$ cat config.mk
export PLATFORM = ihp-sg13g2
export DESIGN_NAME = muldiv_unit
export DESIGN_NICKNAME = d
export VERILOG_FILES = /design/src/rtl/muldiv_pkg.sv /design/src/rtl/muldiv_unit.sv
export SDC_FILE = /design/constraint.sdc
export NUM_CORES = 1
export LEC_CHECK = 0
export BUFFER_PORTS_ARGS = -buffer_cell sg13g2_buf_2
export CORE_ASPECT_RATIO = 1.4
export CORE_UTILIZATION = 60
export CTS_CLUSTER_DIAMETER = 200
export DETAILED_ROUTE_END_ITERATION = 8
export PLACE_DENSITY = 0.8
export SLEW_MARGIN = 30
export SYNTH_ARGS = -nofsm -noshare
export SYNTH_HDL_FRONTEND = slang
export SYNTH_SLANG_ARGS = --single-unit
$ cat constraint.sdc
create_clock -name clk -period 5.1 [get_ports clk]
set_input_delay 1.02 -clock clk [delete_from_list [all_inputs] [get_ports clk]]
set_output_delay 1.02 -clock clk [all_outputs]
set_load 0.005 [all_outputs]
$ cat src/rtl/muldiv_pkg.sv
// Shared constants, state encoding and two's-complement helpers for the MIPS
// multiply/divide unit.
package muldiv_pkg;

    localparam int DEF_DATA_W = 32;
    localparam int DEF_PROD_W = 2 * DEF_DATA_W;

    localparam logic [2:0] OP_MULT  = 3'b000;
    localparam logic [2:0] OP_MULTU = 3'b001;
    localparam logic [2:0] OP_DIV   = 3'b010;
    localparam logic [2:0] OP_DIVU  = 3'b011;
    localparam logic [2:0] OP_MTHI  = 3'b100;
    localparam logic [2:0] OP_MTLO  = 3'b101;

    typedef enum logic [1:0] {
        ST_IDLE = 2'd0,
        ST_MUL  = 2'd1,
        ST_DIV  = 2'd2,
        ST_FIX  = 2'd3
    } state_e;

    // Conditional two's-complement negation: magnitude extraction and sign fix-up.
    function automatic logic [DEF_DATA_W-1:0] cond_neg_w(input logic [DEF_DATA_W-1:0] v,
                                                         input logic en);
        return en ? -v : v;
    endfunction

    function automatic logic [DEF_PROD_W-1:0] cond_neg_p(input logic [DEF_PROD_W-1:0] v,
                                                         input logic en);
        return en ? -v : v;
    endfunction

endpackage

$ cat src/rtl/muldiv_unit.sv
// Iterative MIPS multiply/divide with architectural HI/LO; one bit per cycle,
// DATA_W iterations plus one sign-fix cycle, new HI/LO and done two cycles later.
module muldiv_unit
    import muldiv_pkg::*;
#(
    parameter int DATA_W = DEF_DATA_W
) (
    input  logic              clk,
    input  logic              rst,
    input  logic              start,
    input  logic [2:0]        op,
    input  logic [DATA_W-1:0] rs_data,
    input  logic [DATA_W-1:0] rt_data,
    output logic              busy,
    output logic              done,
    output logic [DATA_W-1:0] hi,
    output logic [DATA_W-1:0] lo
);

    localparam int PROD_W = 2 * DATA_W;
    localparam int CNT_W  = $clog2(DATA_W);

    state_e            state_q, state_d;
    logic [CNT_W-1:0]  cnt_q, cnt_d;
    logic [PROD_W-1:0] acc_q, acc_d;
    logic [DATA_W-1:0] opnd_q, opnd_d;
    logic [DATA_W-1:0] rs_raw_q, rs_raw_d;
    logic [DATA_W-1:0] hi_q, hi_d;
    logic [DATA_W-1:0] lo_q, lo_d;
    logic              neg_res_q, neg_res_d;
    logic              neg_rem_q, neg_rem_d;
    logic              div0_q, div0_d;
    logic              is_div_q, is_div_d;
    logic              done_q, done_d;

    logic              op_signed;
    logic              sign_diff;
    logic [DATA_W-1:0] rs_mag, rt_mag;

    assign op_signed = (op == OP_MULT) || (op == OP_DIV);
    assign rs_mag    = cond_neg_w(rs_data, op_signed & rs_data[DATA_W-1]);
    assign rt_mag    = cond_neg_w(rt_data, op_signed & rt_data[DATA_W-1]);
    assign sign_diff = op_signed & (rs_data[DATA_W-1] ^ rt_data[DATA_W-1]);

    // Multiply: upper half accumulates, lower half holds the unconsumed multiplier bits.
    logic [DATA_W:0]   mul_sum;
    logic [PROD_W-1:0] mul_next;

    assign mul_sum  = {1'b0, acc_q[PROD_W-1:DATA_W]} + {1'b0, (acc_q[0] ? opnd_q : '0)};
    assign mul_next = {mul_sum, acc_q[DATA_W-1:1]};

    // Divide: upper half is the partial remainder, lower half shifts dividend out
    // and quotient in. Since remainder < 2*divisor, the borrow bit alone decides.
    logic [DATA_W:0]   div_shift, div_sub;
    logic              div_ge;
    logic [PROD_W-1:0] div_next;

    assign div_shift = {acc_q[PROD_W-1:DATA_W], acc_q[DATA_W-1]};
    assign div_sub   = div_shift - {1'b0, opnd_q};
    assign div_ge    = ~div_sub[DATA_W];
    assign div_next  = {(div_ge ? div_sub[DATA_W-1:0] : div_shift[DATA_W-1:0]),
                        acc_q[DATA_W-2:0], div_ge};

    logic [PROD_W-1:0] prod_fix;
    logic [DATA_W-1:0] quo_fix, rem_fix;

    assign prod_fix = cond_neg_p(acc_q, neg_res_q);
    assign quo_fix  = cond_neg_w(acc_q[DATA_W-1:0], neg_res_q);
    assign rem_fix  = cond_neg_w(acc_q[PROD_W-1:DATA_W], neg_rem_q);

    always_ff @(posedge clk) begin
        if (rst) begin
            state_q   <= ST_IDLE;
            cnt_q     <= '0;
            acc_q     <= '0;
            opnd_q    <= '0;
            rs_raw_q  <= '0;
            hi_q      <= '0;
            lo_q      <= '0;
            neg_res_q <= 1'b0;
            neg_rem_q <= 1'b0;
            div0_q    <= 1'b0;
            is_div_q  <= 1'b0;
            done_q    <= 1'b0;
        end else begin
            state_q   <= state_d;
            cnt_q     <= cnt_d;
            acc_q     <= acc_d;
            opnd_q    <= opnd_d;
            rs_raw_q  <= rs_raw_d;
            hi_q      <= hi_d;
            lo_q      <= lo_d;
            neg_res_q <= neg_res_d;
            neg_rem_q <= neg_rem_d;
            div0_q    <= div0_d;
            is_div_q  <= is_div_d;
            done_q    <= done_d;
        end
    end

    always_comb begin
        state_d   = state_q;
        cnt_d     = cnt_q;
        acc_d     = acc_q;
        opnd_d    = opnd_q;
        rs_raw_d  = rs_raw_q;
        hi_d      = hi_q;
        lo_d      = lo_q;
        neg_res_d = neg_res_q;
        neg_rem_d = neg_rem_q;
        div0_d    = div0_q;
        is_div_d  = is_div_q;
        done_d    = 1'b0;

        unique case (state_q)
            ST_IDLE: begin
                if (start) begin
                    case (op)
                        OP_MULT, OP_MULTU: begin
                            acc_d     = {{DATA_W{1'b0}}, rt_mag};
                            opnd_d    = rs_mag;
                            neg_res_d = sign_diff;
                            is_div_d  = 1'b0;
                            cnt_d     = CNT_W'(DATA_W - 1);
                            state_d   = ST_MUL;
                        end
                        OP_DIV, OP_DIVU: begin
                            acc_d     = {{DATA_W{1'b0}}, rs_mag};
                            opnd_d    = rt_mag;
                            rs_raw_d  = rs_data;
                            neg_res_d = sign_diff;
                            neg_rem_d = op_signed & rs_data[DATA_W-1];
                            div0_d    = (rt_data == '0);
                            is_div_d  = 1'b1;
                            cnt_d     = CNT_W'(DATA_W - 1);
                            state_d   = ST_DIV;
                        end
                        OP_MTHI: hi_d = rs_data;
                        OP_MTLO: lo_d = rs_data;
                        default: ;
                    endcase
                end
            end
            ST_MUL: begin
                acc_d = mul_next;
                if (cnt_q == '0) begin
                    state_d = ST_FIX;
                end else begin
                    cnt_d = cnt_q - CNT_W'(1);
                end
            end
            ST_DIV: begin
                acc_d = div_next;
                if (cnt_q == '0) begin
                    state_d = ST_FIX;
                end else begin
                    cnt_d = cnt_q - CNT_W'(1);
                end
            end
            ST_FIX: begin
                if (!is_div_q) begin
                    hi_d = prod_fix[PROD_W-1:DATA_W];
                    lo_d = prod_fix[DATA_W-1:0];
                end else if (div0_q) begin
                    hi_d = rs_raw_q;
                    lo_d = '1;
                end else begin
                    hi_d = rem_fix;
                    lo_d = quo_fix;
                end
                done_d  = 1'b1;
                state_d = ST_IDLE;
            end
            default: state_d = ST_IDLE;
        endcase
    end

    assign busy = (state_q != ST_IDLE);
    assign done = done_q;
    assign hi   = hi_q;
    assign lo   = lo_q;

endmodule
==> results of run 1 <==
==> kinds of logic (layout without fill, tap and decap cells) <==
kind of cell	Yosys count	in the layout	synth area share (%)
XOR/XNOR	255	255	10.4
buffers and inverters	489	564	11.4
AND/OR/NAND/NOR	1110	1110	26.4
flip-flops	204	204	28.2
AO/OA/AOI/OAI	791	791	22.2
multiplexers	26	26	1.33
other	1	204	0.0204
==> per-layer routing <==
metal	routed length, um	GRT usage, %
Metal5	34	0
Metal4	9560	1.53
Metal3	35400	20.8
Metal2	42600	39.0
==> where the power goes <==
group | switching (mW) | internal (mW) | total [mW]
Clock | 0.508 | 0.943 | 1.45
Combinational | 1.71 | 0.988 | 2.70
Sequential | 0.192 | 2.48 | 2.68
==> layout make-up <==
cell class | instances | area [sq um]
Clock buffer | 33 | 1500
Inverter | 101 | 555
Multi-Input combinational cell | 2182 | 21400
Fill cell | 3157 | 19800
Timing Repair Buffer | 429 | 3360
Tie cell | 204 | 1480
Sequential cell | 204 | 9990
Clock inverter | 1 | 10.9
==> worst min-delay path: stages, from the launching register on <==
cell and delay [ns]:
dfrbpq_1 0.17, nand2_1 0.04, a21oi_1 0.05
==> stage by stage <==
stage               instance area, sq um  hold slack, ns  instances  total power [mW]
finish                             38300           0.299       3154              6.83
global route                       38300           0.316       3154              7.18
CTS                                38300           0.298       3154              6.77
detailed placement                 36800           0.291       3120              5.31
global placement                   36800           0.285       3120              5.23
floorplan                          37000           0.275       3079              4.75
==> worst min path at each step <==
| stage | to |
|---|---|
| 2_1_floorplan | rs_raw_q[12] |
| 3_3_place_gp | rs_raw_q[16] |
| 3_5_place_dp | rs_raw_q[30] |
| 4_1_cts | rs_raw_q[22] |
| 5_1_grt | lo[6] |
| 6_report | rs_raw_q[30] |
==> flip-flops by register name, indices dropped and copies added, names as in the netlist <==
signal	cells
div0_q	1
done	1
acc_q	64
hi	32
lo	32
cnt_q	5
rs_raw_q	32
state_q	2
neg_res_q	1
is_div_q	1
opnd_q	32
neg_rem_q	1
==> cell usage in the layout, fill, tap and decap left out, drive strengths merged <==
master / Yosys / layout
o21ai: 295 / 295
dfrbpq: 204 / 204
or3: 13 / 13
xnor2: 191 / 191
and2: 42 / 42
and3: 16 / 16
mux2: 26 / 26
xor2: 64 / 64
nor2: 255 / 255
and4: 10 / 10
a22oi: 82 / 82
a221oi: 79 / 79
buf: 385 / 462
nand3b: 10 / 10
nand3: 75 / 75
a21oi: 305 / 305
or2: 38 / 38
nor4: 33 / 33
nand2: 382 / 382
nor2b: 58 / 58
nand2b: 72 / 72
a21o: 30 / 30
or4: 11 / 11
nor3: 74 / 74
tiehi: 1 / 204
inv: 101 / 102
nand4: 21 / 21
==> metrics.md, run 1 <==
| Metric | Value |
|---|---|
| Ys flop type | dfrbpq_1 |
| # rows | 75 |
| Initial Utilization | 61.1% |
| Final Hold Fails | 0 |
| Most used cell, CP | buf_1 |
| Worst-path clk slew | 0.03 ns |
| Worst Hold Depth | 2 |
| Largest net degree at the start of global routing | 9 |
| Clk buf depth | 3 |
| Vias | 21.2k |
| Ranking of synthesized cells by instance count | nand2_1, a21oi_1, o21ai_1 |
| Die W | 241 um |
| Final setup violation count | 0 |
| Setup repair after global routing missed its margin | false |
| Flops & latches, synth | 204 |
| Tap Count | 0 |
| WL/cell | 27.8 um |
| Max incr delay on CP | 0.61 ns |
| PD cells | 178 nW/um^2 |
| Slew Limit Fails | 0 |
| Port Buffer Count | roughly 140 |
| Initial antenna violation count | 0 |
| Tmin final | 3.28 ns |
| Total CTS buffers | 31 |
| # Post-CTS Setup Buffers | 0 |
| Bufs and invs on worst path | 3 |
| Post-DP HPWL | 72100 um |
| Ratio of cells with drive above 1 in the final layout | 6.06% |
| Reg-to-Reg Start | opnd_q[1] |
| Worst R2R Path Depth | 15 |
| Max-fanout violation count | 0 |
| Worst skew pair latency | 0.26 ns |
| Max-cap check violation count | 0 |
| Worst Path Max Fanout | 8 |
| Crit-path cells | buf_1, nand2b_1, a221oi_1, o21ai_1, nand3_1, nand3_1, nand4_1, and4_1, nor4_1, buf_1, buf_1, nand2_1, xnor2_1, a22oi_1, a21oi_1 |
| Die area | 77700 sq um |
| Synth cell types | 38 |
| Worst Hold Launch | rs_raw_q[30] |
| Most area-hungry cell type in the Yosys netlist | dfrbpq_1 |
| Final net count | 3223 |
| Setup Skew | about 0.007 ns |
| Sequential fraction of the synthesis area | between 20% and 30% |
| Area fraction of the dominant cell type after synthesis | 28.2% |
| Startpoint types | flip-flop |
| First-pass detailed-route iteration total | 5 |
| Dpl ws | 1.69 ns |
| H-tree levels | 2 |
| Part of the cycle the worst path needs | 64.3% |
| Setup crit start | opnd_q[1] |
| Synthesis Warnings | 1 |
| Post-synthesis cell area | 35500 sq um |
| Fmax | a little over 300 MHz |
| Crit path to | acc_q[32] |
| Family with the most delay on the worst path | simple AND/OR/NAND/NOR gates |
| Endpoint type of the worst setup path | flip-flop |
| Max VDD drop | 4060 uV |
| Routed Antenna Nets | 0 |
| Syn Area/Cell | 12.3 sq um |
| # IOs | 136 |
| Crit path required time | 5.20 ns |
| Most frequent cell after synthesis | nand2_1 |
| Grt ovf | 0 |
| Top post-synthesis cells by area | dfrbpq_1, xnor2_1, nand2_1, a21oi_1, o21ai_1 |
| Cts repair resizes | 0 |
| Setup TNS | 0 ns |
| Area delta synth->final | 7.99% |
| N_diodes | 0 |
| Critical path class | flip-flop to flip-flop |
| Post-Route WL | 87600 um |
| Pleak | 1390 nW |
| Placer Congestion | around 0.55 |
| Slew HR | 70.8% |
| Syn Inst Count | 2876 |
| CTS Sinks | 204 |
| Worst R2R End | acc_q[32] |
| HP Class | flip-flop to flip-flop |
| CTS tree | built |
| 1st-iter DRT viols | roughly 2.2k |
| R2R Setup Slk | 1.82 ns |
| Die Y-Extent | 323 um |
| DR DRC count | 0 |
| All-layer global routing usage | between 10% and 20% |
| Slew @ Worst Pin | 0.731 ns |
| Via/cell ratio | 6.73 |
| Number of global-route vias before repair | a little under 20k |
| CTS Hold Bufs | 0 |
| Setup ws final | about 1.8 ns |
| Stages on the worst setup path | 15 |
| Final Util | around 66% |
| Core Area | 58100 sq um |
| Root Driver | buf_16 |
| Global-route wire length before repair | 136000 um |
| Slowest-stage cell, CP | nor4_1 |
| Outcome | complete, no violations |
| WP data arrival | 3.38 ns |
Power figures use the tool's default switching activity.
==> inputs of run 2 (changes only) <==
- CORE_UTILIZATION: 60 -> 57
- PLACE_DENSITY: 0.8 -> 0.79
- clock period: 5.1 -> 2.8 ns (I/O delays scaled with it)
==> run 2 against run 1 <==
Net effect: first-iteration DRC count shrank 2.5%; non-clock buffer count increased by 64; highest routed layer unchanged; count of clock-buffer cells in the layout is the same; global-route usage is 0.60 points lower; largest cell class unchanged; clock power up 83%; fmax rose by 24%; sequential cell count is the same; clock skew rose by 0.00070 ns; die area increased by 4.6%.
==> metrics.md, run 2 (same netlist as run 1, synthesis figures left out) <==
| Metric | Value |
|---|---|
| Routed Antenna Nets | 0 (unchanged) |
| DR DRC count | 0 (unchanged) |
| Slowest-stage cell, CP | nor4_2 (was nor4_1) |
| Bufs and invs on worst path | 4 (was 3) |
| Pleak | 1570 nW (was 1390 nW) |
| Placer Congestion | 0.546 (was 0.554) |
| Root Driver | buf_16 (unchanged) |
| Ratio of cells with drive above 1 in the final layout | 6.90% (was 6.06%) |
| All-layer global routing usage | 14.2% (was 14.8%) |
| Final net count | 3287 (was 3223) |
| Min Hold Slack | 0.298 ns (was 0.299 ns) |
| 1st-iter DRT viols | 2109 (was 2162) |
| Worst-path clk slew | 0.03 ns (about the same) |
| Fmax | 377 MHz (was 305 MHz) |
| Grt ovf | 0 (unchanged) |
| # rows | 77 (was 75) |
| Startpoint types | flip-flop (unchanged) |
| Final Hold Fails | 0 (unchanged) |
| Placed insts | 3170 (was 3120) |
| Total CTS buffers | 31 (unchanged) |
| Most flops, register | acc_q (unchanged) |
| Final Util | 63.6% (was 66.0%) |
| Die Y-Extent | 330 um (was 323 um) |
| Initial Utilization | 58.0% (was 61.1%) |
| Global-route wire length before repair | 136000 um (about the same) |
| Power after layout | 12.6 mW (was 6.83 mW) |
| WL/cell | 27.7 um (was 27.8 um) |
| Part of the cycle the worst path needs | 94.8% (was 64.3%) |
| WP data arrival | 2.78 ns (was 3.38 ns) |
| HP Class | flip-flop to flip-flop (unchanged) |
| Setup Skew | 0.00779 ns (was 0.00709 ns) |
| Tap Count | 0 (unchanged) |
| N_diodes | 0 (unchanged) |
| Worst Path Max Fanout | 8 (unchanged) |
| Worst skew pair latency | 0.26 ns (about the same) |
| Clk buf depth | 3 (unchanged) |
| Slew @ Worst Pin | 0.517 ns (was 0.731 ns) |
| Max VDD drop | 6830 uV (was 4060 uV) |
| CTS tree | built (unchanged) |
| Post-DP Area | 37300 sq um (was 36800 sq um) |
| Die W | 246 um (was 241 um) |
| Crit-path cells | buf_2, buf_8, buf_1, a21o_1, nand4_1, nor4_2, and3_1, o21ai_1, nand3_1, a22oi_1, buf_1, nor2_1, a21o_1, nand3_1, a22oi_1, o21ai_1, nand3b_1 (was buf_1, nand2b_1, a221oi_1, o21ai_1, nand3_1, nand3_1, nand4_1, and4_1, nor4_1, buf_1, buf_1, nand2_1, xnor2_1, a22oi_1, a21oi_1) |
| Critical path class | flip-flop to flip-flop (unchanged) |
| Final setup violation count | 0 (unchanged) |
| Final instance area | 38900 sq um (was 38300 sq um) |
| Port Buffer Count | 135 (unchanged) |
| Post-Route WL | 89300 um (was 87600 um) |
| PD cells | 325 nW/um^2 (was 178 nW/um^2) |
| Largest net degree at the start of global routing | 9 (unchanged) |
| Fin cells | 3218 (was 3154) |
| CTS Sinks | 204 (unchanged) |
| First-pass detailed-route iteration total | 5 (unchanged) |
| Most frequent cells in the layout | nand2_1, buf_1, a21oi_1, o21ai_1, nor2_1 (was nand2_1, a21oi_1, o21ai_1, buf_1, nor2_1) |
| H-tree levels | 2 (unchanged) |
| Initial antenna violation count | 0 (unchanged) |
| Crit path required time | 2.93 ns (was 5.20 ns) |
| Max-fanout violation count | 0 (unchanged) |
| Outcome | complete, no violations (unchanged) |
| Slew Limit Fails | 0 (unchanged) |
| Family with the most delay on the worst path | simple AND/OR/NAND/NOR gates (unchanged) |
| Max reg flops | 64 (unchanged) |
| Max-cap check violation count | 0 (unchanged) |
| Slew HR | 79.4% (was 70.8%) |
| Area delta synth->final | 9.57% (was 7.99%) |
| Via/cell ratio | 6.72 (was 6.73) |
| Tmin final | 2.65 ns (was 3.28 ns) |
| Dpl ws | 0.0652 ns (was 1.69 ns) |
| Die area | 81200 sq um (was 77700 sq um) |
| Most common cell after layout, fill and taps aside | nand2_1 (unchanged) |
| Vias | 21.6k (was 21.2k) |
| Post-DP HPWL | 73500 um (was 72100 um) |
| Setup ws final | 0.146 ns (was 1.82 ns) |
| Setup TNS | 0 ns (unchanged) |
| # IOs | 136 (unchanged) |
| Max incr delay on CP | 0.22 ns (was 0.61 ns) |
| Endpoint type of the worst setup path | flip-flop (unchanged) |
| Core Area | 61200 sq um (was 58100 sq um) |
| Number of global-route vias before repair | 19.7k (was 19.8k) |
| Setup repair after global routing missed its margin | true (was false) |
run 2: repair_timing:
item | 4_1_cts | 5_1_grt
setup buffers | 0 | 14
resized for setup | 0 | 4
hold buffers | 0 | 0
endpoints found under the setup margin | 0 | 29
run 2: tightest hold or removal path, delay by kind of cell (launching register included):
family,cells,cell delay (ns)
DFF,1,0.17
AOI/OAI and AO/OA,1,0.05
and+or+nand+nor,1,0.04
run 2: cell type report:
type | count | area (sq um)
tie | 204 | 1480
clock inverter | 1 | 10.9
sequential | 204 | 9990
multi-input combinational | 2182 | 21400
inverter | 101 | 557
fill | 3287 | 22300
clock buffer | 33 | 1500
timing repair buffer | 493 | 3910
run 2: where the power goes:
part / internal, mW / switching, mW
sequential: 4.53 / 0.370
combinational: 1.90 / 3.18
clock: 1.72 / 0.928
total: 8.15 / 4.47
run 2: path summary, 6_finish.rpt:
| check | startpoint | end | slack (ns) | cells past startpoint |
|---|---|---|---|---|
| min | rs_raw_q[29] | rs_raw_q[29] | 0.30 | 2 |
| min reg2reg | rs_raw_q[29] | rs_raw_q[29] | 0.30 | 2 |
| max | acc_q[0] | acc_q[59] | 0.15 | 17 |
| max reg2reg | acc_q[0] | acc_q[59] | 0.15 | 17 |
run 2: routing by layer:
metal / GRT usage, % / vias up / routed length (um)
Metal5: 0 / - / 84
Metal4: 1.63 / 20 / 10800
Metal3: 19.7 / 1459 / 35600
Metal2: 37.6 / 9818 / 42700
Metal1: - / 10300 / -
==> inputs of run 3 (changes only) <==
--- a/config.mk
+++ b/config.mk
@@ -11,5 +11,5 @@
 export CTS_CLUSTER_DIAMETER = 200
 export DETAILED_ROUTE_END_ITERATION = 8
-export PLACE_DENSITY = 0.79
+export PLACE_DENSITY = 0.76
 export SLEW_MARGIN = 30
 export SYNTH_ARGS = -nofsm -noshare
==> constraint.sdc (replaced) <==
create_clock -name clk -period 2.8 [get_ports clk]
set_input_delay 0 -clock clk [delete_from_list [all_inputs] [get_ports clk]]
set_output_delay 0 -clock clk [all_outputs]
set_load 0.005 [all_outputs]
==> run 3 against run 2 <==
Net effect: via count barely moved; count of clock-buffer cells in the layout did not move; hold slack worse by 0.25 ns; sequential power about the same.
==> metrics.md, run 3 (same netlist as run 1, synthesis figures left out) <==
| Metric | Value |
|---|---|
| Reg-to-Reg Start | acc_q[36] (was acc_q[0]) |
| Final net count | 3303 (was 3287) |
| Worst Hold Depth | 4 (was 2) |
| N_diodes | 0 (unchanged) |
| WP data arrival | 2.76 ns (was 2.78 ns) |
| H-tree levels | 2 (unchanged) |
| Most used cell, CP | a221oi_1 |
| Total CTS buffers | 31 (unchanged) |
| Port Buffer Count | 135 (unchanged) |
| Setup ws final | 0.174 ns (was 0.146 ns) |
| Most common cell after layout, fill and taps aside | nand2_1 (unchanged) |
| Bufs and invs on worst path | 1 (was 4) |
| Setup TNS | 0 ns (unchanged) |
| Fmax | 381 MHz (was 377 MHz) |
| Part of the cycle the worst path needs | 93.8% (was 94.8%) |
| Final setup violation count | 0 (unchanged) |
| Max reg flops | 64 (unchanged) |
| Post-DP HPWL | 73400 um (was 73500 um) |
| Slew HR | 71.9% (was 79.4%) |
| Setup Skew | 0.0104 ns (was 0.00779 ns) |
| Worst R2R End | acc_q[60] (was acc_q[59]) |
| Global-route wire length before repair | 138000 um (was 136000 um) |
| Slew @ Worst Pin | 0.704 ns (was 0.517 ns) |
| Crit-path cells | buf_1, and2_1, a21o_1, a221oi_1, nand3b_1, a21oi_1, a221oi_1, o21ai_1, a221oi_1, a22oi_1, nor3_1, xnor2_1, a22oi_1, a21oi_1 (was buf_2, buf_8, buf_1, a21o_1, nand4_1, nor4_2, and3_1, o21ai_1, nand3_1, a22oi_1, buf_1, nor2_1, a21o_1, nand3_1, a22oi_1, o21ai_1, nand3b_1) |
| 1st-iter DRT viols | 2325 (was 2109) |
| Most frequent cells in the layout | nand2_1, buf_1, a21oi_1, o21ai_1, nor2_1 (unchanged) |
| WL/cell | 27.9 um (was 27.7 um) |
| Worst Path Max Fanout | 7 (was 8) |
| Tmin final | 2.63 ns (was 2.65 ns) |
| Post-DP Area | 37100 sq um (was 37300 sq um) |
| Initial Utilization | 58.0% (unchanged) |
| Worst R2R Path Depth | 14 (was 17) |
| Placer Congestion | 0.540 (was 0.546) |
| Ratio of cells with drive above 1 in the final layout | 6.56% (was 6.90%) |
| Grt ovf | 0 (unchanged) |
| Core Area | 61200 sq um (unchanged) |
| Tap Count | 0 (unchanged) |
| Area delta synth->final | 10.7% (was 9.57%) |
| DR DRC count | 0 (unchanged) |
| Hold worst-path end | div0_q (was rs_raw_q[29]) |
| Most flops, register | acc_q (unchanged) |
| Largest net degree at the start of global routing | 9 (unchanged) |
| Worst skew pair latency | 0.26 ns (about the same) |
| Fin cells | 3234 (was 3218) |
| PD cells | 324 nW/um^2 (was 325 nW/um^2) |
| Routed Antenna Nets | 0 (unchanged) |
| Vias | 21.6k (about the same) |
| Root Driver | buf_16 (unchanged) |
| Via/cell ratio | 6.69 (was 6.72) |
| Die Y-Extent | 330 um (unchanged) |
| Clk buf depth | 3 (unchanged) |
| Placed insts | 3158 (was 3170) |
| Max-fanout violation count | 0 (unchanged) |
| Endpoint type of the worst setup path | flip-flop (unchanged) |
| All-layer global routing usage | 14.3% (was 14.2%) |
| Max VDD drop | 10100 uV (was 6830 uV) |
| Crit path required time | 2.94 ns (was 2.93 ns) |
| Critical path class | flip-flop to flip-flop (unchanged) |
| Post-Route WL | 90300 um (was 89300 um) |
| Pleak | 1550 nW (was 1570 nW) |
| Slew Limit Fails | 0 (unchanged) |
| R2R Setup Slk | 0.17 ns (was 0.15 ns) |
| Final instance area | 39300 sq um (was 38900 sq um) |
| Dpl ws | 0.0618 ns (was 0.0652 ns) |
| Initial antenna violation count | 0 (unchanged) |
| Final Hold Fails | 0 (unchanged) |
| # rows | 77 (unchanged) |
| Startpoint types | flip-flop (unchanged) |
| Slowest-stage cell, CP | a221oi_1 (was nor4_2) |
| Die area | 81200 sq um (unchanged) |
| Number of global-route vias before repair | 20.1k (was 19.7k) |
| # IOs | 136 (unchanged) |
| Max-cap check violation count | 0 (unchanged) |
| Family with the most delay on the worst path | compound AO/OA/AOI/OAI gates (was simple AND/OR/NAND/NOR gates) |
| First-pass detailed-route iteration total | 5 (unchanged) |
| Max incr delay on CP | 0.30 ns (was 0.22 ns) |
| Die W | 246 um (unchanged) |
| Outcome | complete, no violations (unchanged) |
| CTS tree | built (unchanged) |
| HP Class | primary input to flip-flop (was flip-flop to flip-flop) |
| Worst Hold Launch | rt_data[31] (was rs_raw_q[29]) |
| Worst-path clk slew | 0.03 ns (about the same) |
| CTS Sinks | 204 (unchanged) |
## run 3: cell count changes in the layout (fill, tap and decap cells not counted), sizes merged
cell / delta
buf: -19
dlygate4sd3: +35
## run 3: stage by stage
| stage | power (mW) | hold WS [ns] | utilization, % |
|---|---|---|---|
| detailed placement | 9.89 | 0.198 | 60.7 |
| global placement | 9.75 | 0.191 | 60.7 |
| floorplan | 8.65 | 0.106 | - |
| finish | 12.7 | 0.0475 | 64.2 |
| global route | 13.4 | 0.0429 | 64.2 |
| CTS | 12.6 | 0.00653 | 64.1 |
## run 3: worst max path at each step
stage                      to  cells after the start        from
floorplan              hi[22]                     17    acc_q[1]
global route        acc_q[32]                     16   acc_q[33]
finish              acc_q[60]                     14   acc_q[36]
detailed placement  acc_q[31]                     13  rt_data[0]
CTS                 acc_q[59]                     17    acc_q[0]
global placement    acc_q[59]                     18    acc_q[0]
## run 3: final cells by class
type | instances | area [sq um]
fill | 3281 | 21900
inverter | 101 | 555
sequential | 204 | 10000
multi-input combinational | 2182 | 21500
timing repair buffer | 509 | 4310
tie | 204 | 1480
clock buffer | 33 | 1500
clock inverter | 1 | 10.9
## run 3: layer usage
metal   track usage [%]  routed length (um)
Metal4             1.87                9860
Metal3             20.2               36100
Metal5                0                  96
Metal2             37.5               44200
## run 3: worst min-delay path, delay by kind of cell
kind                   cells  cell delay [ns]
AOI/OAI and AO/OA          1             0.07
buffers and inverters      1             0.10
and+or+nand+nor            2             0.11
## run 3: timing repair
action,4_1_cts,5_1_grt
endpoints found under the hold margin,37,0
setup buffers,0,7
gates resized for setup,0,4
hold buffers,35,0
endpoints found under the setup margin,0,30
## run 3: where the power goes
group | total [mW] | switching, mW | internal (mW)
logic | 5.16 | 3.22 | 1.95
registers | 4.90 | 0.375 | 4.53
clock network | 2.67 | 0.947 | 1.72
